**src/rtl/palette_pkg.sv**
```systemverilog
// Shared types and helpers for the palette RAM port arbiter.
// The palette word address is {layer, colour, word_sel}.
package palette_pkg;

  localparam int LAYER_W    = 5;
  localparam int COLOR_W    = 5;
  localparam int PAL_ADDR_W = LAYER_W + COLOR_W + 1;

  localparam logic WORD_GB    = 1'b0;
  localparam logic WORD_R     = 1'b1;
  localparam int   OPAQUE_BIT = 15;

  typedef enum logic [2:0] {
    IDLE = 3'd0,
    P0   = 3'd1,
    P1   = 3'd2,
    CW   = 3'd3,
    CR   = 3'd4
  } state_t;

  function automatic logic [PAL_ADDR_W-1:0] pack_addr(
    input logic [LAYER_W-1:0] layer,
    input logic [COLOR_W-1:0] color,
    input logic               word_sel
  );
    return {layer, color, word_sel};
  endfunction

endpackage

```
**src/rtl/palette_port_arbiter_if.sv**
```systemverilog
// Bundle of the pipeline lookup port, the controller access port and the
// palette RAM port. The arbiter uses the slave modport, its environment the master.
//
// Handshakes:
//   pipeline   : a lookup is accepted in any cycle where pipe_req & pipe_ready;
//                its result arrives as a one-cycle pipe_valid four cycles later.
//   controller : ctrl_req and all ctrl_* qualifiers are held stable until the
//                one-cycle ctrl_ack; ctrl_rdata is valid with ctrl_ack on reads.
//   memory     : mem_en issues an access; read data is on mem_rdata next cycle.
interface palette_port_arbiter_if #(
  parameter int ADDR_W = 11
);
  import palette_pkg::*;

  logic               pipe_req;
  logic               pipe_ready;
  logic [LAYER_W-1:0] pipe_layer;
  logic [COLOR_W-1:0] pipe_color;
  logic               pipe_valid;
  logic [23:0]        pipe_rgb;
  logic               pipe_opaque;

  logic               ctrl_req;
  logic               ctrl_we;
  logic [LAYER_W-1:0] ctrl_layer;
  logic [COLOR_W-1:0] ctrl_color;
  logic               ctrl_rgb_sel;
  logic [15:0]        ctrl_wdata;
  logic               ctrl_ack;
  logic [15:0]        ctrl_rdata;

  logic               mem_en;
  logic               mem_we;
  logic [ADDR_W-1:0]  mem_addr;
  logic [15:0]        mem_wdata;
  logic [15:0]        mem_rdata;

  modport slave (
    input  pipe_req, pipe_layer, pipe_color,
    input  ctrl_req, ctrl_we, ctrl_layer, ctrl_color, ctrl_rgb_sel, ctrl_wdata,
    input  mem_rdata,
    output pipe_ready, pipe_valid, pipe_rgb, pipe_opaque,
    output ctrl_ack, ctrl_rdata,
    output mem_en, mem_we, mem_addr, mem_wdata
  );

  modport master (
    output pipe_req, pipe_layer, pipe_color,
    output ctrl_req, ctrl_we, ctrl_layer, ctrl_color, ctrl_rgb_sel, ctrl_wdata,
    output mem_rdata,
    input  pipe_ready, pipe_valid, pipe_rgb, pipe_opaque,
    input  ctrl_ack, ctrl_rdata,
    input  mem_en, mem_we, mem_addr, mem_wdata
  );

endinterface

```
**src/rtl/palette_starve_counter.sv**
```systemverilog
// Saturating wait counter for the controller; at_limit forces the next
// grant to the controller.
module palette_starve_counter #(
  parameter int LIMIT = 8
) (
  input  logic                         clk,
  input  logic                         rst,
  input  logic                         clear,
  input  logic                         inc,
  output logic [$clog2(LIMIT+1)-1:0]   count,
  output logic                         at_limit
);

  localparam int W = $clog2(LIMIT + 1);

  assign at_limit = (count == W'(LIMIT));

  always_ff @(posedge clk) begin
    if (rst || clear) begin
      count <= '0;
    end else if (inc && !at_limit) begin
      count <= count + 1'b1;
    end
  end

endmodule

```
**src/rtl/palette_port_arbiter.sv**
```systemverilog
// Single-port palette RAM arbiter: pipeline lookups (two reads assembled into
// RGB888 + opaque) have priority; a starvation guard lets controller accesses in.
module palette_port_arbiter
  import palette_pkg::*;
#(
  parameter int STARVE_LIMIT = 8,
  parameter int ADDR_W       = 11
) (
  input  logic                                clk_pipe,
  input  logic                                rst,
  palette_port_arbiter_if.slave               bus,
  output state_t                              dbg_state,
  output logic [$clog2(STARVE_LIMIT+1)-1:0]   dbg_starve
);

  state_t             state, next_state;
  logic [LAYER_W-1:0] lk_layer;
  logic [COLOR_W-1:0] lk_color;
  logic [15:0]        word0;
  logic               word1_due;
  logic [15:0]        rdata_q;
  logic               grant_pipe;
  logic               starve_at_limit;
  logic               starve_hit;
  logic               starve_inc;
  logic               starve_clear;

  assign starve_hit   = bus.ctrl_req & starve_at_limit;
  assign starve_inc   = bus.ctrl_req & (state != CW) & (state != CR);
  assign starve_clear = ~bus.ctrl_req | (next_state == CW);

  palette_starve_counter #(.LIMIT(STARVE_LIMIT)) u_starve (
    .clk      (clk_pipe),
    .rst      (rst),
    .clear    (starve_clear),
    .inc      (starve_inc),
    .count    (dbg_starve),
    .at_limit (starve_at_limit)
  );

  always_ff @(posedge clk_pipe) begin
    if (rst) state <= IDLE;
    else     state <= next_state;
  end

  always_comb begin
    next_state     = state;
    grant_pipe     = 1'b0;
    bus.pipe_ready = 1'b0;
    bus.ctrl_ack   = 1'b0;
    bus.mem_en     = 1'b0;
    bus.mem_we     = 1'b0;
    bus.mem_addr   = '0;
    bus.mem_wdata  = '0;
    case (state)
      IDLE, P1: begin
        // Grant point: starved controller, then pipeline, then controller.
        bus.pipe_ready = ~starve_hit;
        if (starve_hit) begin
          next_state = CW;
        end else if (bus.pipe_req) begin
          next_state = P0;
          grant_pipe = 1'b1;
        end else if (bus.ctrl_req) begin
          next_state = CW;
        end else begin
          next_state = IDLE;
        end
        if (state == P1) begin
          bus.mem_en   = 1'b1;
          bus.mem_addr = ADDR_W'(pack_addr(lk_layer, lk_color, WORD_R));
        end
      end
      P0: begin
        bus.mem_en   = 1'b1;
        bus.mem_addr = ADDR_W'(pack_addr(lk_layer, lk_color, WORD_GB));
        next_state   = P1;
      end
      CW: begin
        bus.mem_en    = 1'b1;
        bus.mem_we    = bus.ctrl_we;
        bus.mem_addr  = ADDR_W'(pack_addr(bus.ctrl_layer, bus.ctrl_color, bus.ctrl_rgb_sel));
        bus.mem_wdata = bus.ctrl_we ? bus.ctrl_wdata : 16'h0000;
        bus.ctrl_ack  = bus.ctrl_we;
        next_state    = bus.ctrl_we ? IDLE : CR;
      end
      CR: begin
        bus.ctrl_ack = 1'b1;
        next_state   = IDLE;
      end
      default: next_state = IDLE;
    endcase
  end

  // Read data for the controller is forwarded in CR and held afterwards.
  assign bus.ctrl_rdata = (state == CR) ? bus.mem_rdata : rdata_q;
  assign dbg_state      = state;

  always_ff @(posedge clk_pipe) begin
    if (rst) begin
      lk_layer        <= '0;
      lk_color        <= '0;
      word0           <= '0;
      word1_due       <= 1'b0;
      rdata_q         <= '0;
      bus.pipe_valid  <= 1'b0;
      bus.pipe_rgb    <= '0;
      bus.pipe_opaque <= 1'b0;
    end else begin
      if (grant_pipe) begin
        lk_layer <= bus.pipe_layer;
        lk_color <= bus.pipe_color;
      end
      if (state == P1) word0 <= bus.mem_rdata;
      if (state == CR) rdata_q <= bus.mem_rdata;
      word1_due      <= (state == P1);
      bus.pipe_valid <= word1_due;
      if (word1_due) begin
        bus.pipe_rgb    <= {bus.mem_rdata[7:0], word0};
        bus.pipe_opaque <= bus.mem_rdata[OPAQUE_BIT];
      end
    end
  end

endmodule

```
**src/flat_wrapper.sv**
```systemverilog
// flat-port wrapper written by rule: the top's interface ports become plain ports
module palette_port_arbiter_flat import palette_pkg::*;
#(
  parameter int STARVE_LIMIT = 8,
  parameter int ADDR_W       = 11
)
  (clk_pipe, rst, dbg_state, dbg_starve, bus_pipe_req, bus_pipe_layer, bus_pipe_color, bus_ctrl_req, bus_ctrl_we, bus_ctrl_layer, bus_ctrl_color, bus_ctrl_rgb_sel, bus_ctrl_wdata, bus_mem_rdata, bus_pipe_ready, bus_pipe_valid, bus_pipe_rgb, bus_pipe_opaque, bus_ctrl_ack, bus_ctrl_rdata, bus_mem_en, bus_mem_we, bus_mem_addr, bus_mem_wdata);
  palette_port_arbiter_if #(.ADDR_W(ADDR_W)) bus_i ();
  input  logic clk_pipe;
  input  logic rst;
  output state_t dbg_state;
  output logic [$clog2(STARVE_LIMIT+1)-1:0] dbg_starve;
  input wire logic [$bits(bus_i.pipe_req)-1:0] bus_pipe_req;
  input wire logic [$bits(bus_i.pipe_layer)-1:0] bus_pipe_layer;
  input wire logic [$bits(bus_i.pipe_color)-1:0] bus_pipe_color;
  input wire logic [$bits(bus_i.ctrl_req)-1:0] bus_ctrl_req;
  input wire logic [$bits(bus_i.ctrl_we)-1:0] bus_ctrl_we;
  input wire logic [$bits(bus_i.ctrl_layer)-1:0] bus_ctrl_layer;
  input wire logic [$bits(bus_i.ctrl_color)-1:0] bus_ctrl_color;
  input wire logic [$bits(bus_i.ctrl_rgb_sel)-1:0] bus_ctrl_rgb_sel;
  input wire logic [$bits(bus_i.ctrl_wdata)-1:0] bus_ctrl_wdata;
  input wire logic [$bits(bus_i.mem_rdata)-1:0] bus_mem_rdata;
  output wire logic [$bits(bus_i.pipe_ready)-1:0] bus_pipe_ready;
  output wire logic [$bits(bus_i.pipe_valid)-1:0] bus_pipe_valid;
  output wire logic [$bits(bus_i.pipe_rgb)-1:0] bus_pipe_rgb;
  output wire logic [$bits(bus_i.pipe_opaque)-1:0] bus_pipe_opaque;
  output wire logic [$bits(bus_i.ctrl_ack)-1:0] bus_ctrl_ack;
  output wire logic [$bits(bus_i.ctrl_rdata)-1:0] bus_ctrl_rdata;
  output wire logic [$bits(bus_i.mem_en)-1:0] bus_mem_en;
  output wire logic [$bits(bus_i.mem_we)-1:0] bus_mem_we;
  output wire logic [$bits(bus_i.mem_addr)-1:0] bus_mem_addr;
  output wire logic [$bits(bus_i.mem_wdata)-1:0] bus_mem_wdata;
  assign bus_i.pipe_req = bus_pipe_req;
  assign bus_i.pipe_layer = bus_pipe_layer;
  assign bus_i.pipe_color = bus_pipe_color;
  assign bus_i.ctrl_req = bus_ctrl_req;
  assign bus_i.ctrl_we = bus_ctrl_we;
  assign bus_i.ctrl_layer = bus_ctrl_layer;
  assign bus_i.ctrl_color = bus_ctrl_color;
  assign bus_i.ctrl_rgb_sel = bus_ctrl_rgb_sel;
  assign bus_i.ctrl_wdata = bus_ctrl_wdata;
  assign bus_i.mem_rdata = bus_mem_rdata;
  assign bus_pipe_ready = bus_i.pipe_ready;
  assign bus_pipe_valid = bus_i.pipe_valid;
  assign bus_pipe_rgb = bus_i.pipe_rgb;
  assign bus_pipe_opaque = bus_i.pipe_opaque;
  assign bus_ctrl_ack = bus_i.ctrl_ack;
  assign bus_ctrl_rdata = bus_i.ctrl_rdata;
  assign bus_mem_en = bus_i.mem_en;
  assign bus_mem_we = bus_i.mem_we;
  assign bus_mem_addr = bus_i.mem_addr;
  assign bus_mem_wdata = bus_i.mem_wdata;
  palette_port_arbiter #(.STARVE_LIMIT(STARVE_LIMIT), .ADDR_W(ADDR_W)) u_core (.clk_pipe(clk_pipe), .rst(rst), .bus(bus_i), .dbg_state(dbg_state), .dbg_starve(dbg_starve));
endmodule
```
**config.mk**
```make
export PLATFORM = ihp-sg13g2
export DESIGN_NAME = palette_port_arbiter_flat
export DESIGN_NICKNAME = d
export VERILOG_FILES = /design/src/rtl/palette_pkg.sv /design/src/rtl/palette_port_arbiter_if.sv /design/src/rtl/palette_starve_counter.sv /design/src/rtl/palette_port_arbiter.sv /design/src/flat_wrapper.sv
export SDC_FILE = /design/constraint.sdc
export NUM_CORES = 1
export LEC_CHECK = 0
export BUFFER_PORTS_ARGS = -buffer_cell sg13g2_buf_2
export CAP_MARGIN = 20
export CORE_ASPECT_RATIO = 1.75
export CORE_MARGIN = 20
export CORE_UTILIZATION = 40
export CTS_BUF_LIST = sg13g2_buf_8
export CTS_CLUSTER_DIAMETER = 100
export DETAILED_ROUTE_END_ITERATION = 12
export GPL_ROUTABILITY_DRIVEN = 0
export GPL_TIMING_DRIVEN = 0
export PLACE_DENSITY_LB_ADDON = 0.12
export SLEW_MARGIN = 20
export SYNTH_ARGS = -nofsm -noshare
export SYNTH_HDL_FRONTEND = slang
export SYNTH_SLANG_ARGS = --single-unit
```
**constraint.sdc**
```tcl
create_clock -name clk_pipe -period 1.29 [get_ports clk_pipe]
set_clock_uncertainty 0.1 [all_clocks]
set_input_delay 0.0645 -clock clk_pipe [delete_from_list [all_inputs] [get_ports clk_pipe]]
set_output_delay 0.0645 -clock clk_pipe [all_outputs]
set_load 0.01 [all_outputs]
```
Yosys cells after proc, flatten, opt, wreduce, memory -nomap -nowiden:

Cells that the tools add are included.

* shifts and indexed selects: 0
* equal/unequal tests: 8
* add/sub/neg operators: 1
* multipliers: 0
* mux-type cells: 18
* bitwise logic cells: 6
* reduce and logical (&&, ||, !) cells: 6
* magnitude comparators: 0
* div/mod/pow operators: 0

Operators with widths (count)
* $mux 16: 3
* $pmux 11 s3: 1
* $mux 11: 1
* $eq 3x2->1 const B: 3
* $mux 3: 3
* $pmux 3 s3: 1
* $mux 1: 6
* $add 4x1->4 const B: 1
* $eq 4x4->1 const B: 1
* $pmux 1 s2: 2
* $reduce_or 2->1: 2
* $and 1x1->1: 3
* $eq 3x1->1 const B: 1
* $eq 3x3->1 const B: 1
* $logic_not 3->1: 1
* $ne 3x2->1 const B: 1
* $ne 3x3->1 const B: 1
* $mux 2: 1
* $not 1->1: 2
* $logic_and 1x1->1: 1
* $logic_not 1->1: 1
* $logic_or 1x1->1: 1
* $or 1x1->1: 1

* word-level logic and storage cells: 49
* bits in read-only memories: 0
* output and inout bits: 80
* flip-flop bits (word level): 76
* input bits: 58
* memories kept: 0
* bits in latches: 0
* bits in writable memories: 0

Depth between registers and ports, before layout:

* word-level depth: 7
* depth in mapped cells: 7
* depth with buffers taken out: 4

By module:

Synthesis repeated with hierarchy kept, for this count alone.

* cells, all modules: 412
* area, all modules: 6859.8 um2

By module, submodules not included
* palette_port_arbiter: instances 1, cells each 394, area an instance 6498.8 um2
* palette_starve_counter: instances 1, cells each 18, area an instance 361.1 um2

Worst setup path after synthesis:

Ideal clock, no wire load.

* path kind: flip-flop to flip-flop
* start point: register u_core.state[0] (netlist: u_core.dbg_state[0])
* end point: register u_core.rdata_q[5]
* setup time: 0.125 ns
* period minus slack after synthesis: 1.095 ns
* data arrival time: 0.871 ns
* stages on the path, launching flop included: 7
* setup slack: 0.195 ns
* path through: dfrbpq_1 buf_8 nor2_2 nand2_2 buf_8 mux2_1 nor2b_1

* longest elaborated chain between the ends: 2

Ends and longest elaborated chain
* from (decl): RTL line palette_port_arbiter.sv:16 `state_t state, next_state;`
* from (signal assigned): RTL line palette_port_arbiter.sv:43 `else state <= next_state;`
* $eq 3x3->1
* $mux 16
* via bus_ctrl_rdata[5]: RTL line flat_wrapper.sv:28 `output wire logic [$bits(bus_i.ctrl_rdata)-1:0] bus_ctrl_rdata;`
* to (signal assigned): RTL line palette_port_arbiter.sv:115 `if (state == CR) rdata_q <= bus.mem_rdata;`
* to (decl): RTL line palette_port_arbiter.sv:21 `logic [15:0] rdata_q;`

The timed path passes the listed nets, and every way through them passes these cells.
A chain may end at the register's enable or synchronous reset.

Worst setup path after layout:

* start point: register u_core.state[0] (netlist: u_core.dbg_state[0])
* end point: output bus_mem_wdata[10]

* longest elaborated chain between the ends: 2

Ends and longest elaborated chain
* $eq 3x2->1: RTL line palette_port_arbiter.sv:55 `case (state)`
* $mux 16: RTL line palette_port_arbiter.sv:55
* to (decl): RTL line flat_wrapper.sv:32 `output wire logic [$bits(bus_i.mem_wdata)-1:0] bus_mem_wdata;`

No other way between the ends.

==> results.json <==
{
  "dieArea_sq_um": 29000,
  "clkPwrFrac_pct": 29.3,
  "clockBufferDepth": 2,
  "cp.arrival_ps": 1100,
  "outcome": "complete, but fails checks",
  "dr_wl_metal3_um": 5990,
  "start_util_pct": 41.2,
  "drv_fanout": 1,
  "syn2layout_area_growth_pct": 48.5,
  "grt_overflow": 0,
  "final_common_cell": "buf_2",
  "crit_path_start_kind": "flip-flop",
  "path_clk_slew_ps": 30,
  "grt_pass1_vias": 3506,
  "wl_metal4_um": 353,
  "critPathTopFamily": "simple AND/OR/NAND/NOR gates",
  "period_share_pct": 97.9,
  "antenna_cells": 0,
  "fp-row-count": 44,
  "grt_pass1_wl_um": 24600,
  "seq_area_frac_synth_pct": 55.7,
  "setup_violations": 0,
  "postSynthAreaPerCell_sq_um": 17.4,
  "tapcell.inserted": 0,
  "ys_ff_latch": 76,
  "dp_hpwl_um": 13000,
  "p_seq_share_pct": 61.8,
  "max_stage_delay_ps": 210,
  "core_sq_um": 16200,
  "sw_frac_of_total_pct": 15.8,
  "violations": "fanout limit",
  "io_buffers": 136,
  "drive_above_1_share_pct": 27.1,
  "drv_slew": 0,
  "drc": 0,
  "min_path_cells": 3,
  "cts.sinks": 76,
  "relSlewSlack_pct": 87.4,
  "ctsHtreeMaxLevel": 4,
  "vias": 3412,
  "postSynthCellCount": 384,
  "netlist_area_sq_um": 6680,
  "total_power_mw": 5.34,
  "worstMarginPinSlew_ps": 315,
  "routed_wl_um": 16100,
  "holdWs_ps": 17.2,
  "ant_nets": 0,
  "dpl_cell_area_sq_um": 8640,
  "leakage_nw": 454,
  "wl_metal2_um": 9730,
  "peakVddDrop_mv": 7.19,
  "die_y_um": 211,
  "power.switching_mw": 0.845,
  "drt_pre_antenna_iters": 4,
  "drt-initial-drc-count": 185,
  "insertion_delay_ps": 220,
  "p_per_area_nw_per_um2": 538,
  "p_int_mw": 4.49,
  "fin_area_sq_um": 9920,
  "grt_max_degree": 17,
  "max_freq_ghz": 0.792,
  "cts_tree": "built",
  "dieWidth_um": 138,
  "critPathMaxFanout": 8,
  "rsz0062_at_grt": "true",
  "min_path_type": "input pin to flip-flop",
  "cap_violations": 0,
  "post_drt_wl_per_cell_um": 23.3,
  "cp_num_cells": 7,
  "r2r_cells": 6,
  "antenna_found_initial": 0,
  "final_cells": 690,
  "viasPerCell": 4.94,
  "comb_power_share_pct": 9.0,
  "yosys_warnings": 1,
  "critPathKind": "flip-flop to output port",
  "period_needed_ps": 1260,
  "hold_violations": 0,
  "ios": 138,
  "crit_path_frequent_cell": "buf_16",
  "cp-end-kind": "output port",
  "most-common-layout-cells": "buf_2, tiehi, dfrbpq_1, nand2_1, buf_1",
  "cts_made_buffers": 17,
  "synthDistinctLibCells": 28,
  "num-nets-final": 746,
  "path_cells": "and2_2 -> and3_2 -> buf_8 -> buf_16 -> buf_16 -> and2_1 -> buf_2",
  "cp_slowest_cell": "dfrbpq_2",
  "dp_cells": 620,
  "track_usage_pct": 7.75,
  "required_ps": 1130,
  "crit_buf_inv": 4,
  "cts-root-buf": "buf_8"
}
state kept, by name, summed over array words and instances, names as in the netlist, 3 cells and up:
signal and cells:
u_core.bus.pipe_rgb 24, u_core.rdata_q 16, u_core.word0 16, u_core.lk_color 5, u_core.lk_layer 5, u_core.u_starve.count 4, u_core.dbg_state 3
stage by stage:
step | utilization [%] | setup TNS (ps) | worst slack, ps
finish | 61.2 | 0 | 26.9
detailed placement | 53.3 | -12400 | -391
global route | 61.2 | -631 | -48.7
global placement | 52.2 | 0 | 120
CTS | 60.3 | -683 | -56.7
floorplan | - | 0 | 195
routing by layer:
layer / GRT usage (%) / up-vias / part of all wire, %
Metal4: 0 / 0 / 2.2
Metal2: 22.0 / 1499 / 61
Metal1: - / 1859 / -
Metal5: 0 / - / 0
Metal3: 10.5 / 54 / 37
cell families after synthesis:
logic type | after synthesis | share of synthesized area [%]
simple gates | 176 | 22.0
other cells | 1 | 0.109
buf+inv | 36 | 4.89
mux | 26 | 7.06
xor+xnor | 2 | 0.435
compound gates | 67 | 9.80
flops | 76 | 55.7
worst paths after layout:
check | start | end | slack, ps
worst min register to register | u_core.word0[9]$_SDFFE_PP0P_ | u_core.word0[9]$_SDFFE_PP0P_ | 200
worst min-delay path | rst | u_core.rdata_q[6]$_SDFF_PP0_ | 20
worst max-delay path | u_core.dbg_state[0]$_SDFF_PP0_ | bus_mem_wdata[10] | 30
worst max register to register | u_core.u_starve.count[2]$_SDFFE_PP0P_ | u_core.lk_color[1]$_SDFFE_PP0P_ | 110
power groups by stage:
stage | Combinational (mW) | Sequential, mW | Clock (mW)
3_5_place_dp | 0.388 | 3.33 | 0
5_1_grt | 0.523 | 3.30 | 1.68
4_1_cts | 0.467 | 3.30 | 1.60
2_1_floorplan | 0.211 | 3.32 | 0
3_3_place_gp | 0.362 | 3.32 | 0
6_report | 0.479 | 3.30 | 1.56
Yosys cell counts:
master    number  area, sq um
nand2_1       59          428
buf_8          3         70.8
nand2b_1      28          254
nor3_1         4         36.3
nor2b_1       39          354
buf_4          3         43.5
tiehi          1         7.26
buf_2          4         36.3
xor2_1         1         14.5
a22oi_1       12          130
mux2_1        26          472
buf_1         17          123
inv_2          2         14.5
inv_1          7         38.1
nor2_2         2         21.8
nand3_1        3         27.2
nor2_1        19          138
a21oi_1       45          408
a21o_1         4         50.8
nand4_1        1         10.9
o21ai_1        4         36.3
and3_1         1         12.7
a221oi_1       2         29.0
and2_1        18          163
xnor2_1        1         14.5
nand2_2        1         10.9
or2_1          1         9.07
dfrbpq_1      76         3720
cell type report:
| cell class | instances | area (sq um) |
|---|---|---|
| Fill cell | 890 | 6290 |
| Sequential cell | 76 | 3730 |
| Multi-Input combinational cell | 271 | 2640 |
| Timing Repair Buffer | 214 | 2280 |
| Tie cell | 76 | 552 |
| Clock buffer | 17 | 401 |
| Buffer | 23 | 240 |
| Inverter | 9 | 56.2 |
| Clock inverter | 4 | 21.8 |
worst min-delay path: stages:
cell and delay (ps):
buf_1 80, buf_1 120, nor2b_1 40
what timing repair did:
action / in CTS / in global routing
hold endpoints to repair: 37 / 0
hold buffers: 30 / 0
endpoints found under the setup margin: 75 / 55
gates cloned: 0 / 0
resized for setup: 31 / 17
pin swaps: 8 / 9
setup buffers: 11 / 13
(Power assumes the default switching activity.)
